==> config.mk <==
export PLATFORM = ihp-sg13g2
export DESIGN_NAME = idex_stage
export DESIGN_NICKNAME = d
export VERILOG_FILES = /design/src/rtl/idex_stage.sv
export SDC_FILE = /design/constraint.sdc
export NUM_CORES = 1
export LEC_CHECK = 0
export ABC_AREA = 1
export BUFFER_PORTS_ARGS = -buffer_cell sg13g2_buf_2
export CAP_MARGIN = 20
export CORE_MARGIN = 25
export CORE_UTILIZATION = 52
export CTS_CLUSTER_SIZE = 5
export DETAILED_ROUTE_END_ITERATION = 7
export PLACE_DENSITY = 0.88
export RECOVER_POWER = 100
export SETUP_SLACK_MARGIN = 0.05
export SYNTH_ARGS = -nofsm -noshare
export SYNTH_HDL_FRONTEND = slang
export SYNTH_SLANG_ARGS = --single-unit
==> constraint.sdc <==
create_clock -name clk -period 2.9 [get_ports clk]
set_input_delay 0.435 -clock clk [delete_from_list [all_inputs] [get_ports clk]]
set_output_delay 0.435 -clock clk [all_outputs]
set_load 0.01 [all_outputs]
==> src/rtl/idex_stage.sv <==
// ID/EX pipeline register with load-use hazard detection, external stall hold,
// branch-flush bubble insertion and a saturating load-use bubble counter.
//
// state  | meaning
// RUN    | normal flow, ID/EX loads the decoded instruction each edge
// BUBBLE | a load-use bubble sits in EX, the dependent instruction waits in ID
// HOLD   | downstream stall, every ID/EX register frozen
module idex_stage #(
   parameter int unsigned DATA_W = 64,
   parameter logic [4:0]  ZR     = 5'b11111
) (
   input  logic              clk,
   input  logic              reset_n,
   input  logic              id_valid,
   input  logic [4:0]        id_Rn,
   input  logic [4:0]        id_Rm,
   input  logic [4:0]        id_Rd,
   input  logic              id_RegWrite,
   input  logic              id_MemRead,
   input  logic              id_MemWrite,
   input  logic              id_ALUSrc,
   input  logic              id_BR,
   input  logic [2:0]        id_ALUOp,
   input  logic [DATA_W-1:0] id_rdata1,
   input  logic [DATA_W-1:0] id_rdata2,
   input  logic [DATA_W-1:0] id_imm,
   input  logic              flush,
   input  logic              ext_stall,
   output logic              ex_valid,
   output logic [4:0]        ex_Rn,
   output logic [4:0]        ex_Rm,
   output logic [4:0]        ex_Rd,
   output logic              ex_RegWrite,
   output logic              ex_MemRead,
   output logic              ex_MemWrite,
   output logic              ex_ALUSrc,
   output logic              ex_BR,
   output logic [2:0]        ex_ALUOp,
   output logic [DATA_W-1:0] ex_rdata1,
   output logic [DATA_W-1:0] ex_rdata2,
   output logic [DATA_W-1:0] ex_imm,
   output logic              stall_if,
   output logic [1:0]        state,
   output logic [15:0]       load_use_count
);

   localparam logic [1:0] ST_RUN    = 2'b00;
   localparam logic [1:0] ST_BUBBLE = 2'b01;
   localparam logic [1:0] ST_HOLD   = 2'b10;

   typedef struct packed {
      logic       valid;
      logic [4:0] rn;
      logic [4:0] rm;
      logic [4:0] rd;
      logic       regwrite;
      logic       memread;
      logic       memwrite;
      logic       alusrc;
      logic       br;
      logic [2:0] aluop;
   } ctl_t;

   // Register indices point at XZR so forwarding never matches a bubble.
   localparam ctl_t CTL_BUBBLE = '{
      valid:    1'b0,
      rn:       ZR,
      rm:       ZR,
      rd:       ZR,
      regwrite: 1'b0,
      memread:  1'b0,
      memwrite: 1'b0,
      alusrc:   1'b0,
      br:       1'b0,
      aluop:    3'b000
   };

   ctl_t              ctl_q;
   ctl_t              ctl_d;
   ctl_t              ctl_id;
   logic [DATA_W-1:0] rdata1_q;
   logic [DATA_W-1:0] rdata1_d;
   logic [DATA_W-1:0] rdata2_q;
   logic [DATA_W-1:0] rdata2_d;
   logic [DATA_W-1:0] imm_q;
   logic [DATA_W-1:0] imm_d;
   logic [1:0]        state_q;
   logic [1:0]        state_d;
   logic [15:0]       lu_cnt_q;
   logic [15:0]       lu_cnt_d;

   logic              load_in_ex;
   logic              use_rn;
   logic              use_rm;
   logic              use_rd;
   logic              hazard_raw;
   logic              hazard;
   logic              cnt_sat;

   always_comb begin
      ctl_id.valid    = id_valid;
      ctl_id.rn       = id_Rn;
      ctl_id.rm       = id_Rm;
      ctl_id.rd       = id_Rd;
      ctl_id.regwrite = id_RegWrite;
      ctl_id.memread  = id_MemRead;
      ctl_id.memwrite = id_MemWrite;
      ctl_id.alusrc   = id_ALUSrc;
      ctl_id.br       = id_BR;
      ctl_id.aluop    = id_ALUOp;
   end

   assign load_in_ex = ctl_q.valid & ctl_q.memread & (ctl_q.rd != ZR);
   assign use_rn     = (id_Rn == ctl_q.rd);
   assign use_rm     = (id_Rm == ctl_q.rd) & ~id_ALUSrc;
   assign use_rd     = id_MemWrite & (id_Rd == ctl_q.rd);
   assign hazard_raw = load_in_ex & id_valid & (use_rn | use_rm | use_rd);
   assign hazard     = hazard_raw & ~flush;

   // Gated with reset_n so the hold request drops while reset is asserted.
   assign stall_if   = reset_n & (ext_stall | hazard);

   assign cnt_sat    = (lu_cnt_q == 16'hFFFF);

   always_comb begin
      ctl_d    = ctl_q;
      rdata1_d = rdata1_q;
      rdata2_d = rdata2_q;
      imm_d    = imm_q;
      state_d  = state_q;
      lu_cnt_d = lu_cnt_q;

      if (flush) begin
         ctl_d   = CTL_BUBBLE;
         state_d = ST_RUN;
      end else if (ext_stall) begin
         state_d = ST_HOLD;
      end else if (hazard) begin
         ctl_d   = CTL_BUBBLE;
         state_d = (state_q == ST_RUN) ? ST_BUBBLE : ST_RUN;
         if (!cnt_sat) begin
            lu_cnt_d = lu_cnt_q + 16'd1;
         end
      end else begin
         ctl_d    = ctl_id;
         rdata1_d = id_rdata1;
         rdata2_d = id_rdata2;
         imm_d    = id_imm;
         state_d  = ST_RUN;
      end
   end

   always_ff @(posedge clk or negedge reset_n) begin
      if (!reset_n) begin
         ctl_q    <= CTL_BUBBLE;
         rdata1_q <= '0;
         rdata2_q <= '0;
         imm_q    <= '0;
         state_q  <= ST_RUN;
         lu_cnt_q <= 16'd0;
      end else begin
         ctl_q    <= ctl_d;
         rdata1_q <= rdata1_d;
         rdata2_q <= rdata2_d;
         imm_q    <= imm_d;
         state_q  <= state_d;
         lu_cnt_q <= lu_cnt_d;
      end
   end

   assign ex_valid       = ctl_q.valid;
   assign ex_Rn          = ctl_q.rn;
   assign ex_Rm          = ctl_q.rm;
   assign ex_Rd          = ctl_q.rd;
   assign ex_RegWrite    = ctl_q.regwrite;
   assign ex_MemRead     = ctl_q.memread;
   assign ex_MemWrite    = ctl_q.memwrite;
   assign ex_ALUSrc      = ctl_q.alusrc;
   assign ex_BR          = ctl_q.br;
   assign ex_ALUOp       = ctl_q.aluop;
   assign ex_rdata1      = rdata1_q;
   assign ex_rdata2      = rdata2_q;
   assign ex_imm         = imm_q;
   assign state          = state_q;
   assign load_use_count = lu_cnt_q;

endmodule

* Yosys cells after proc, flatten, opt, wreduce, memory -nomap -nowiden
Index checks and enable logic that the tools add are counted.
Storage, ports and cells: bits in registers 234, bits of input ports 220, output and inout port bits 235, word-level logic and storage cells 48
Operators by class: add/sub/neg operators 1, equal/unequal tests 6, multiplexer cells 7, bitwise operators 16, reductions and logical operators 3
Operators with widths (count):
- 2-to-1 mux 24 bit | 3
- adder 16 x 1 -> 16 bit, second input constant | 1
- equality test 16 bit, second input constant | 1
- equality test 5 bit | 3
- AND 1 bit | 8
- inequality test 5 bit, second input constant | 1
- NOT 1 bit | 5
- 2-to-1 mux 2 bit | 2
- AND reduction 4 bit | 1
- OR 1 bit | 3
- AND reduction 3 bit | 1
- zero test 2 bit | 1
- 2-to-1 mux 1 bit | 2
- inequality test 2 bit, second input constant | 1

* Longest topological paths before layout
Gate-level depths: netlist of run 1.
depth after elaboration 9, depth in mapped cells 14, gate-level depth less buffers 11

* Least setup slack after synthesis of run 1
No wires, ideal clock.
path kind input -> register, start input port id_Rd[3], end register rdata1_q[22] (netlist: ex_rdata1[22]), setup time 0.122 ns, arrival time 1.414 ns, required time 2.778 ns, path slack 1.364 ns, stages on the path 10, path buffers 3, cell sequence xnor2_1 > nor3_1 > nand3_1 > nand3_1 > nand2_1 > nand3_1 > buf_2 > buf_2 > buf_2 > mux2_1
Between the ends: word-level cells in the longest chain between the ends 7
Ends and longest elaborated chain:
- start: declaration | RTL line 17 | input logic [4:0] id_Rd,
- equality test 5 bit | RTL line 116 | assign use_rd = id_MemWrite & (id_Rd == ctl_q.rd);
- AND 1 bit | RTL line 116
- OR 1 bit | RTL line 117 | assign hazard_raw = load_in_ex & id_valid & (use_rn | use_rm | use_rd);
- AND 1 bit | RTL line 117
- AND 1 bit | RTL line 118 | assign hazard = hazard_raw & ~flush;
- NOT 1 bit (no source line)
- AND reduction 3 bit (no source line)
- end signal: assignment | RTL line 163 | rdata1_q <= rdata1_d;
- end: declaration | RTL line 81 | logic [DATA_W-1:0] rdata1_q;
No other way between the ends. A chain may end at the register's enable or synchronous reset.

* Worst setup path after layout of run 1
start register lu_cnt_q[1] (netlist: load_use_count[1]), end register lu_cnt_q[4] (netlist: load_use_count[4])
Between the ends: word-level cells in the longest chain between the ends 3, elaborated cells on any way between the ends 4, those cells by class add/sub (1); eq/ne (1); bitwise (1); reduce/logical (1)
Ends and longest elaborated chain:
- start: declaration | RTL line 89 | logic [15:0] lu_cnt_q;
- start signal: assignment | RTL line 167 | lu_cnt_q <= lu_cnt_d;
- branches (longest 3 deep; another with adder 16 x 1 -> 16 bit)
Parallel ways; which one is timed is not known.

==> results by group, run 1 <==
GRT
  – GR Util All Layers: 11.8%
  – Gr busiest metal: Metal2
  – Vias in the first global route: 8013
  – Metal3 GRT Util: 17.7%
  – First-pass GRT wire length: 69400 um
  – Initial antenna violation count: 0
  – Overflow after GRT: 0
  – Pin count of the biggest net entering global routing: 9
  – GR Layer Usage Metal2: 30.3%
  – Metal4 usage: 0.450%

Route
  – Number of DRC markers after the initial detailed-route iteration: 505
  – Post-Route WL: 49300 um
  – DR WL/cell: 39.7 um
  – DRT Pass-1 Iters: 5
  – Via density: 6.02
  – DRC: 0
  – Via count: 7471
  – Antenna-violating nets left: 0

Synthesis
  – Unique masters post-synth: 23
  – Post-Synthesis Cell Area: 17000 um2
  – Top-area cell type share of the netlist area: 67.3%
  – YS warnings: 1
  – Top FF cell, synth: dfrbpq_1
  – Area leader, netlist: dfrbpq_1
  – Mean Syn Cell Area: 25.2 um2
  – Synth Register Bits: 234
  – Seq/Total Area, Yosys: 67.3%
  – Commonest cells in the netlist: dfrbpq_1 (234), mux2_1 (192), nand2_1 (60)
  – Mapped Cells: 676
  – Count leader, synth: dfrbpq_1
  – Top cells by area, synth: dfrbpq_1 (67%), mux2_1 (20%), nand2_1 (2.6%), o21ai_1 (1.5%), inv_1 (1.3%)
  – Net Count, Synth: 896

STA
  – Max-fanout violation count: 0
  – Slew headroom: 84.1%
  – # setup viols final: 0
  – Max Slew Vio Count: 0
  – Setup TNS Final: 0 ns
  – Period minus WS final: 2.44 ns
  – Worst Max-Slew Pin Slew: 0.398 ns
  – Hold slack: 0.259 ns
  – Setup ws final: 0.464 ns
  – RSZ-0062 raised after global routing: no
  – Final hold vios: 0
  – Clock skew: 0.0149 ns
  – Period utilization: 84.0%
  – Highest clock rate: 410 MHz

Die
  – Starting Density: 53.1%
  – # IOs: 455
  – Die H: 231 um
  – Die area: 53400 um2
  – N_taps: 0
  – Row cnt: 47
  – Core Footprint: 32100 um2
  – Die width: 231 um

Placed design
  – Post-detail-place hpwl: 38200 um
  – RD Place Congestion: 0.622
  – Pre-CTS WS: 0.822 ns
  – Inst Count DP: 1183
  – Input/output buffers: 454
  – Post-DP Area: 21500 um2

Layout
  – # fillers: 1296
  – Post-route insts no fill: 1241
  – Proportion of layout cells with a drive suffix above 1: 22.3%
  – ANT cells: 0
  – Syn-to-layout area delta: 37.4%
  – Utilization after layout: 73.0%
  – Number of nets in the layout: 1461
  – Final Cell Area: 23400 um2

Worst setup path
  – Crit-path max FO: 8
  – Critical path launch point type: register
  – Crit path arrival time: 2.62 ns
  – Reg2reg end: load_use_count[4]
  – Worst R2R Path Depth: 11
  – Launch point of the worst reg-to-reg path: load_use_count[1]
  – Reg2reg setup slack: 0.46 ns
  – Required time of the critical path: 3.08 ns
  – WS Path Type: reg -> reg
  – Crit end category: register

Clocking
  – PostCTS Resize Cnt: 0
  – Root Buffer: buf_8
  – Post-CTS setup buffer count: 0
  – Num CTS Buffers: 56
  – Total number of clock tree sinks: 234
  – Clock slew at reported path FFs: 0.02 ns
  – CTS Buffer Depth: 3
  – Htree depth: 3
  – CTS tree: done
  – Clock Latency Late Sink: 0.31 ns
  – # hold bufs at CTS: 0

Power and ir drop
  – Tot Pwr: 9.56 mW
  – Pwr Density: 408 nW/um2
  – Peak supply drop: 6430 uV
  – LEAKAGE: 757 nW

Hold path
  – Min-delay src: state[1]
  – Worst Hold End: state[0]
  – Hold Path Class: reg -> reg
  – Hold Path Stages: 1

Status
  – Status: finished, final reports clean

Flow run
  – Max_cap viols: 0
-- sequential cells by signal, summed over array words and instances, names as in the netlist, 2 cells and up --
signal,flops
ex_ALUOp,3
ex_Rd,5
ex_Rm,5
ex_Rn,5
ex_imm,64
ex_rdata1,64
ex_rdata2,64
load_use_count,16
state,2
-- logic make-up (layout without fill, tap and decap cells) --
logic type | Yosys count | in the layout | synth area share [%]
flops | 234 | 234 | 67.3
mux | 192 | 192 | 20.5
buf+inv | 77 | 642 | 3.26
compound gates | 37 | 37 | 2.00
xor+xnor | 11 | 11 | 0.937
simple gates | 125 | 125 | 6.04
-- where the power goes --
part	switching, mW	internal (mW)
logic	0.445	0.433
registers	0.155	4.81
clock network	1.10	2.61
total	1.70	7.86
-- layout by cell type (no fill, tap or decap), drive strengths merged --
cell type	instances
nand3	18
a21oi	8
o21ai	29
nand3b	3
buf	600
nand2b	2
and2	1
dfrbpq	234
inv	42
nand4	4
mux2	192
nor2b	3
nor3	12
nand2	61
xnor2	8
nor2	21
xor2	3
-- critical path, stage by stage (launching register included) --
cell and delay (ns):
dfrbpq_1 0.23, nand3_1 0.24, nor3_1 0.29, nand3_1 0.19, nor3_1 0.16, nand3_1 0.18
nor3_1 0.23, nand3_1 0.37, buf_1 0.23, nand2_1 0.08, nand2_1 0.07, nand2_1 0.05
-- layout make-up --
type                       count  area, um2  share of cell area [%]
clock buffer                  57       2390                    10.2
clock inverter                 1       5.44                  0.0233
inverter                      41        223                   0.953
multi-input combinational    365       4990                    21.3
sequential                   234      11500                    49.0
timing repair buffer         543       4340                    18.5
-- worst max-delay path by stage --
stage               slack [ns]           endpoint         startpoint  cells past startpoint
global route              0.32  load_use_count[4]  load_use_count[1]                     11
detailed placement        0.82      ex_rdata2[31]           id_Rd[0]                     12
floorplan                 1.36      ex_rdata1[22]           id_Rd[3]                     10
global placement          0.94      ex_rdata2[27]           id_Rd[3]                     11
finish                    0.46  load_use_count[4]  load_use_count[1]                     11
CTS                       0.77  load_use_count[4]  load_use_count[1]                     11
-- routing by layer --
metal   routed length [um]  up-vias  part of all wire [%]
Metal5                   0        -                     0
Metal4                1340        0                   2.7
Metal3               21200      177                    43
Metal2               26800     3668                    54
Metal1                   -     3626                     -
No activity file was read; power rests on OpenSTA's default activity.
==> inputs of run 2 (changes only) <==
--- a/config.mk
+++ b/config.mk
@@ -9,10 +9,10 @@
 export BUFFER_PORTS_ARGS = -buffer_cell sg13g2_buf_2
 export CAP_MARGIN = 20
 export CORE_MARGIN = 25
-export CORE_UTILIZATION = 52
+export CORE_UTILIZATION = 44
 export CTS_CLUSTER_SIZE = 5
 export DETAILED_ROUTE_END_ITERATION = 7
-export PLACE_DENSITY = 0.88
+export PLACE_DENSITY = 0.79
 export RECOVER_POWER = 100
 export SETUP_SLACK_MARGIN = 0.05
 export SYNTH_ARGS = -nofsm -noshare
==> constraint.sdc (replaced) <==
create_clock -name clk -period 2.2 [get_ports clk]
set_input_delay 0.33 -clock clk [delete_from_list [all_inputs] [get_ports clk]]
set_output_delay 0.33 -clock clk [all_outputs]
set_load 0.01 [all_outputs]
==> run 2 against run 1 <==
Final cell count about the same. Via count decreased by 4.6%. Power increased by 31%. Setup slack got worse by 0.14 ns. Largest power group unchanged. Non-clock buffer count increased by 1.
==> results by group, run 2 (same netlist as run 1, synthesis figures left out) <==
Clocking
  – CTS Buffer Depth: 3 (unchanged)
  – # hold bufs at CTS: 0 (unchanged)
  – Num CTS Buffers: 56 (unchanged)
  – Clock Latency Late Sink: 0.31 ns (about the same)
  – Root Buffer: buf_8 (unchanged)
  – Clock slew at reported path FFs: 0.02 ns (about the same)
  – Total number of clock tree sinks: 234 (unchanged)
  – Htree depth: 3 (unchanged)
  – Post-CTS setup buffer count: 0 (unchanged)
  – CTS tree: done (unchanged)
  – PostCTS Resize Cnt: 0 (unchanged)

Power and ir drop
  – Peak supply drop: 8680 uV (was 6430 uV)
  – Clock power share: 38.9% (about the same)
  – Gate power share: 9.0% (was 9.2%)
  – Int Pwr: 10.4 mW (was 7.86 mW)
  – Pwr Density: 535 nW/um2 (was 408 nW/um2)
  – Share of power burned in registers: 52.1% (was 51.9%)
  – Switch Pwr: 2.18 mW (was 1.70 mW)
  – LEAKAGE: 1080 nW (was 757 nW)
  – Tot Pwr: 12.5 mW (was 9.56 mW)
  – Net Sw Frac: 17.4% (was 17.8%)

Placed design
  – Inst Count DP: 1184 (was 1183)
  – RD Place Congestion: 0.621 (was 0.622)
  – Post-detail-place hpwl: 38200 um (about the same)
  – Input/output buffers: 454 (unchanged)

Layout
  – Syn-to-layout area delta: 37.5% (was 37.4%)
  – Most frequent cells in the layout: buf_1 (324), dfrbpq_1 (234), buf_2 (220), mux2_1 (192), nand2_1 (61) (was buf_1 (325), dfrbpq_1 (234), buf_2 (218), mux2_1 (192), nand2_1 (60))
  – Proportion of layout cells with a drive suffix above 1: 22.5% (was 22.3%)
  – ANT cells: 0 (unchanged)
  – Number of nets in the layout: 1462 (was 1461)
  – Utilization after layout: 62.0% (was 73.0%)
  – Multi-input gate area: 5000 um2 (was 4990 um2)
  – # fillers: 1875 (was 1296)
  – Post-route insts no fill: 1242 (was 1241)
  – Seq. cell area: 11500 um2 (unchanged)
  – Leading cell type in the layout, fill and taps excluded: buf_1 (unchanged)

Route
  – DRT Pass-1 Iters: 4 (was 5)
  – Metal4 wire len: 879 um (was 1340 um)
  – Number of DRC markers after the initial detailed-route iteration: 463 (was 505)
  – Metal3 wire length: 20000 um (was 21200 um)
  – Antenna-violating nets left: 0 (unchanged)
  – Post-Route WL: 46000 um (was 49300 um)
  – Top sig layer: Metal4 (unchanged)
  – DRC: 0 (unchanged)
  – DRT Metal2 WL: 25000 um (was 26800 um)
  – Via count: 7131 (was 7471)
  – Via density: 5.74 (was 6.02)
  – DR WL/cell: 37.0 um (was 39.7 um)

Die
  – Die width: 247 um (was 231 um)
  – N_taps: 0 (unchanged)
  – Die area: 60900 um2 (was 53400 um2)
  – Die H: 247 um (was 231 um)
  – Starting Density: 45.1% (was 53.1%)
  – Row cnt: 51 (was 47)
  – Core Footprint: 37800 um2 (was 32100 um2)
  – # IOs: 455 (unchanged)

Worst setup path
  – Required time of the critical path: 2.39 ns (was 3.08 ns)
  – Critical path launch point type: register (unchanged)
  – Critical path's slowest cell: dfrbpq_1 (was nand3_1)
  – Crit end category: register (unchanged)
  – CP Cell Sequence: inv_1 -> nand2b_1 -> nand3_1 -> nor2_1 -> nand3_1 -> nand3_1 -> nand2_1 -> nand3_1 -> buf_1 -> buf_1 -> buf_1 -> mux2_1 (was nand3_1 -> nor3_1 -> nand3_1 -> nor3_1 -> nand3_1 -> nor3_1 -> nand3_1 -> buf_1 -> nand2_1 -> nand2_1 -> nand2_1)
  – Most used cell, CP: nand3_1 (unchanged)
  – Crit-path max FO: 8 (unchanged)
  – Reg2reg setup slack: 0.32 ns (was 0.46 ns)
  – WS Path Type: reg -> reg (unchanged)
  – Crit path arrival time: 2.06 ns (was 2.62 ns)
  – CP max stage delay: 0.27 ns (was 0.37 ns)

Flow run
  – Max_cap viols: 0 (unchanged)

GRT
  – First-pass GRT wire length: 66100 um (was 69400 um)
  – Initial antenna violation count: 0 (unchanged)
  – Pin count of the biggest net entering global routing: 9 (unchanged)
  – Overflow after GRT: 0 (unchanged)
  – GR Util All Layers: 9.76% (was 11.8%)
  – Vias in the first global route: 7783 (was 8013)

STA
  – Highest clock rate: 532 MHz (was 410 MHz)
  – Max Slew Vio Count: 0 (unchanged)
  – RSZ-0062 raised after global routing: no (unchanged)
  – Slew headroom: 89.9% (was 84.1%)
  – Max-fanout violation count: 0 (unchanged)
  – Setup TNS Final: 0 ns (unchanged)
  – Worst Max-Slew Pin Slew: 0.252 ns (was 0.398 ns)
  – Period utilization: 85.4% (was 84.0%)
  – Clock skew: 0.00615 ns (was 0.0149 ns)
  – Period minus WS final: 1.88 ns (was 2.44 ns)
  – Final hold vios: 0 (unchanged)
  – # setup viols final: 0 (unchanged)

Status
  – Status: finished, final reports clean (unchanged)

Hold path
  – Hold Path Class: in -> reg (was reg -> reg)
==> run 2: cell count changes in the layout (fill, tap and decap cells not counted) <==
cell,before,now
nor3_2,0,2
buf_1,325,324
buf_2,218,220
a21oi_1,7,8
a21oi_2,1,0
nand2_1,60,61
nand2_2,1,0
nor3_1,12,10
==> run 2: path summary, 6_finish.rpt <==
kind,startpoint,to,depth (start not counted)
setup / recovery,ex_Rd[0],ex_imm[39],12
hold / removal,id_Rm[3],ex_Rm[3],2
setup reg to reg,ex_Rd[0],ex_imm[39],12
hold reg to reg,state[1],state[0],1
max in group asynchronous,reset_n,ex_imm[27],4
min in group asynchronous,reset_n,ex_imm[7],2
==> run 2: worst max-delay path: cells and delay by family, from the launching register on <==
family,cells,cell delay [ns]
buffers and inverters,4,0.76
flip-flops,1,0.27
multiplexers,1,0.22
AND/OR/NAND/NOR,7,0.49
==> run 2: layout make-up <==
class                      count  share of cell area (%)
sequential                   234                    48.9
multi-input combinational    365                    21.3
timing repair buffer         544                    18.6
clock buffer                  57                    10.2
inverter                      41                   0.953
clock inverter                 1                  0.0232
==> run 2: power by group through the flow <==
stage,Clock (mW),Combinational (mW),Sequential [mW]
2_1_floorplan,0,0.391,6.63
3_3_place_gp,0,1.24,6.55
4_1_cts,4.90,1.26,6.54
5_1_grt,5.08,1.23,6.57
3_5_place_dp,0,1.25,6.56
6_report,4.87,1.13,6.53
==> run 2: through the flow <==
stage	hold slack [ns]	setup slack, ns	cell area (um2)
floorplan	0.267	0.725	17000
global placement	0.244	0.416	21500
detailed placement	0.250	0.374	21500
CTS	0.155	0.394	23900
global route	0.152	0.0716	23400
finish	0.177	0.321	23400
==> run 2: metal layers <==
layer / up-vias / track usage, %
Metal3: 113 / 15.0
Metal4: 0 / 0.127
Metal2: 3390 / 25.0
Metal1: 3628 / -
Metal5: - / 0
==> inputs of run 3 (changes only) <==
--- a/config.mk
+++ b/config.mk
@@ -8,6 +8,7 @@
 export ABC_AREA = 1
 export BUFFER_PORTS_ARGS = -buffer_cell sg13g2_buf_2
 export CAP_MARGIN = 20
+export CORE_ASPECT_RATIO = 0.6
 export CORE_MARGIN = 25
 export CORE_UTILIZATION = 44
 export CTS_CLUSTER_SIZE = 5
==> run 3 against run 2 <==
Hold slack improved by 0.0020 ns. Sequential power about the same. Power is essentially flat. Wire length down 0.61%. First-iteration DRC count fell by 23%. Setup slack got worse by 0.15 ns. Critical path type unchanged. Largest power group unchanged. Highest routed layer is now Metal5.
==> results by group, run 3 (same netlist as run 1, synthesis figures left out) <==
Route
  – DRT Pass-1 Iters: 4 (unchanged)
  – Antenna-violating nets left: 0 (unchanged)
  – Via density: 5.62 (was 5.74)
  – Post-Route WL: 45700 um (was 46000 um)
  – DR WL/cell: 36.6 um (was 37.0 um)
  – Number of DRC markers after the initial detailed-route iteration: 358 (was 463)
  – DRC: 0 (unchanged)
  – Via count: 7015 (was 7131)

Placed design
  – Input/output buffers: 454 (unchanged)
  – RD Place Congestion: 0.630 (was 0.621)
  – Post-detail-place hpwl: 38100 um (was 38200 um)

Layout
  – Most frequent cells in the layout: buf_1 (331), dfrbpq_1 (234), buf_2 (218), mux2_1 (192), nand2_1 (61) (was buf_1 (324), dfrbpq_1 (234), buf_2 (220), mux2_1 (192), nand2_1 (61))
  – ANT cells: 0 (unchanged)
  – Proportion of layout cells with a drive suffix above 1: 22.4% (was 22.5%)
  – Leading cell type in the layout, fill and taps excluded: buf_1 (unchanged)
  – Number of nets in the layout: 1468 (was 1462)
  – Syn-to-layout area delta: 37.9% (was 37.5%)

Clocking
  – # hold bufs at CTS: 0 (unchanged)
  – CTS tree: done (unchanged)
  – Num CTS Buffers: 56 (unchanged)
  – Htree depth: 3 (unchanged)
  – Root Buffer: buf_8 (unchanged)
  – Clock Latency Late Sink: 0.31 ns (about the same)
  – Clock slew at reported path FFs: 0.02 ns (about the same)
  – Post-CTS setup buffer count: 0 (unchanged)
  – PostCTS Resize Cnt: 0 (unchanged)
  – Total number of clock tree sinks: 234 (unchanged)
  – CTS Buffer Depth: 3 (unchanged)

STA
  – Period minus WS final: 2.03 ns (was 1.88 ns)
  – Max Slew Vio Count: 0 (unchanged)
  – Final hold vios: 0 (unchanged)
  – Period utilization: 92.1% (was 85.4%)
  – Worst Max-Slew Pin Slew: 0.325 ns (was 0.252 ns)
  – Slew headroom: 87.0% (was 89.9%)
  – # setup viols final: 0 (unchanged)
  – Clock skew: 0.0102 ns (was 0.00615 ns)
  – Setup TNS Final: 0 ns (unchanged)
  – RSZ-0062 raised after global routing: no (unchanged)
  – Max-fanout violation count: 0 (unchanged)
  – Highest clock rate: 494 MHz (was 532 MHz)

GRT
  – Overflow after GRT: 0 (unchanged)
  – GR Util All Layers: 9.38% (was 9.76%)
  – Pin count of the biggest net entering global routing: 9 (unchanged)
  – Vias in the first global route: 7735 (was 7783)
  – Initial antenna violation count: 0 (unchanged)
  – First-pass GRT wire length: 64500 um (was 66100 um)

Power and ir drop
  – LEAKAGE: 1060 nW (was 1080 nW)
  – Peak supply drop: 17400 uV (was 8680 uV)
  – Tot Pwr: 12.5 mW (about the same)
  – Pwr Density: 534 nW/um2 (was 535 nW/um2)

Worst setup path
  – CP Cell Sequence: nand3_1 -> nor3_2 -> nand3_1 -> nor3_2 -> nand3_1 -> nor3_2 -> nand3_1 -> buf_4 -> buf_1 -> nand2_1 -> nand2_1 -> nand2_1 (was inv_1 -> nand2b_1 -> nand3_1 -> nor2_1 -> nand3_1 -> nand3_1 -> nand2_1 -> nand3_1 -> buf_1 -> buf_1 -> buf_1 -> mux2_1)
  – Crit-path max FO: 7 (was 8)
  – CP max stage delay: 0.28 ns (was 0.27 ns)
  – Critical path launch point type: register (unchanged)
  – Required time of the critical path: 2.40 ns (was 2.39 ns)
  – Crit path arrival time: 2.22 ns (was 2.06 ns)
  – Critical path's slowest cell: nand3_1 (was dfrbpq_1)
  – Crit end category: register (unchanged)
  – Most used cell, CP: nand3_1 (unchanged)
  – WS Path Type: reg -> reg (unchanged)

Die
  – Die width: 304 um (was 247 um)
  – N_taps: 0 (unchanged)
  – # IOs: 455 (unchanged)
  – Die H: 202 um (was 247 um)
  – Row cnt: 39 (was 51)
  – Starting Density: 45.6% (was 45.1%)
  – Core Footprint: 37400 um2 (was 37800 um2)
  – Die area: 61500 um2 (was 60900 um2)

Hold path
  – Hold Path Class: in -> reg (unchanged)

Flow run
  – Max_cap viols: 0 (unchanged)

Status
  – Status: finished, final reports clean (unchanged)
## run 3: critical path: cells and delay by family, from the launching register on
kind,cells,cell delay [ns]
and+or+nand+nor,10,1.39
buffers and inverters,2,0.29
DFF,1,0.22
## run 3: layout make-up
type / count / area [um2]
clock buffers: 57 / 2390
fillers: 1826 / 13900
repair buffers: 550 / 4390
flip-flops and latches: 234 / 11500
clock inverters: 1 / 5.44
inverters: 41 / 223
multi-input cells: 365 / 5010
## run 3: final timing paths
path	startpoint	end	slack, ns	depth (start not counted)
setup / recovery	load_use_count[1]	load_use_count[7]	0.17	12
hold reg to reg	state[1]	state[0]	0.25	1
max in group asynchronous	reset_n	ex_imm[50]	1.13	4
hold / removal	id_Rd[0]	ex_Rd[0]	0.18	2
min in group asynchronous	reset_n	ex_rdata2[14]	0.30	1
setup reg to reg	load_use_count[1]	load_use_count[7]	0.17	12
## run 3: power breakdown
group          internal (mW)  total (mW)  switching, mW
sequential              6.34        6.53          0.186
combinational          0.572        1.13          0.556
clock                   3.45        4.88           1.43
## run 3: through the flow
step           instance area, um2  std cells  hold WS [ns]  util, %  setup WS [ns]
2_1_floorplan               17000        676         0.267        -          0.725
3_5_place_dp                21600       1190         0.249     57.8          0.294
3_3_place_gp                21600       1190         0.239     57.8          0.428
4_1_cts                     24000       1248         0.151     64.2          0.279
6_report                    23500       1248         0.179     62.9          0.174
5_1_grt                     23500       1248         0.147     62.9         0.0609
## run 3: routing by layer
layer | GRT usage [%] | vias to the layer above | wire length (um)
Metal1 | - | 3638 | -
Metal4 | 0.00689 | 4 | 488
Metal5 | 0.0496 | - | 70
Metal3 | 16.2 | 66 | 21500
Metal2 | 21.7 | 3307 | 23600
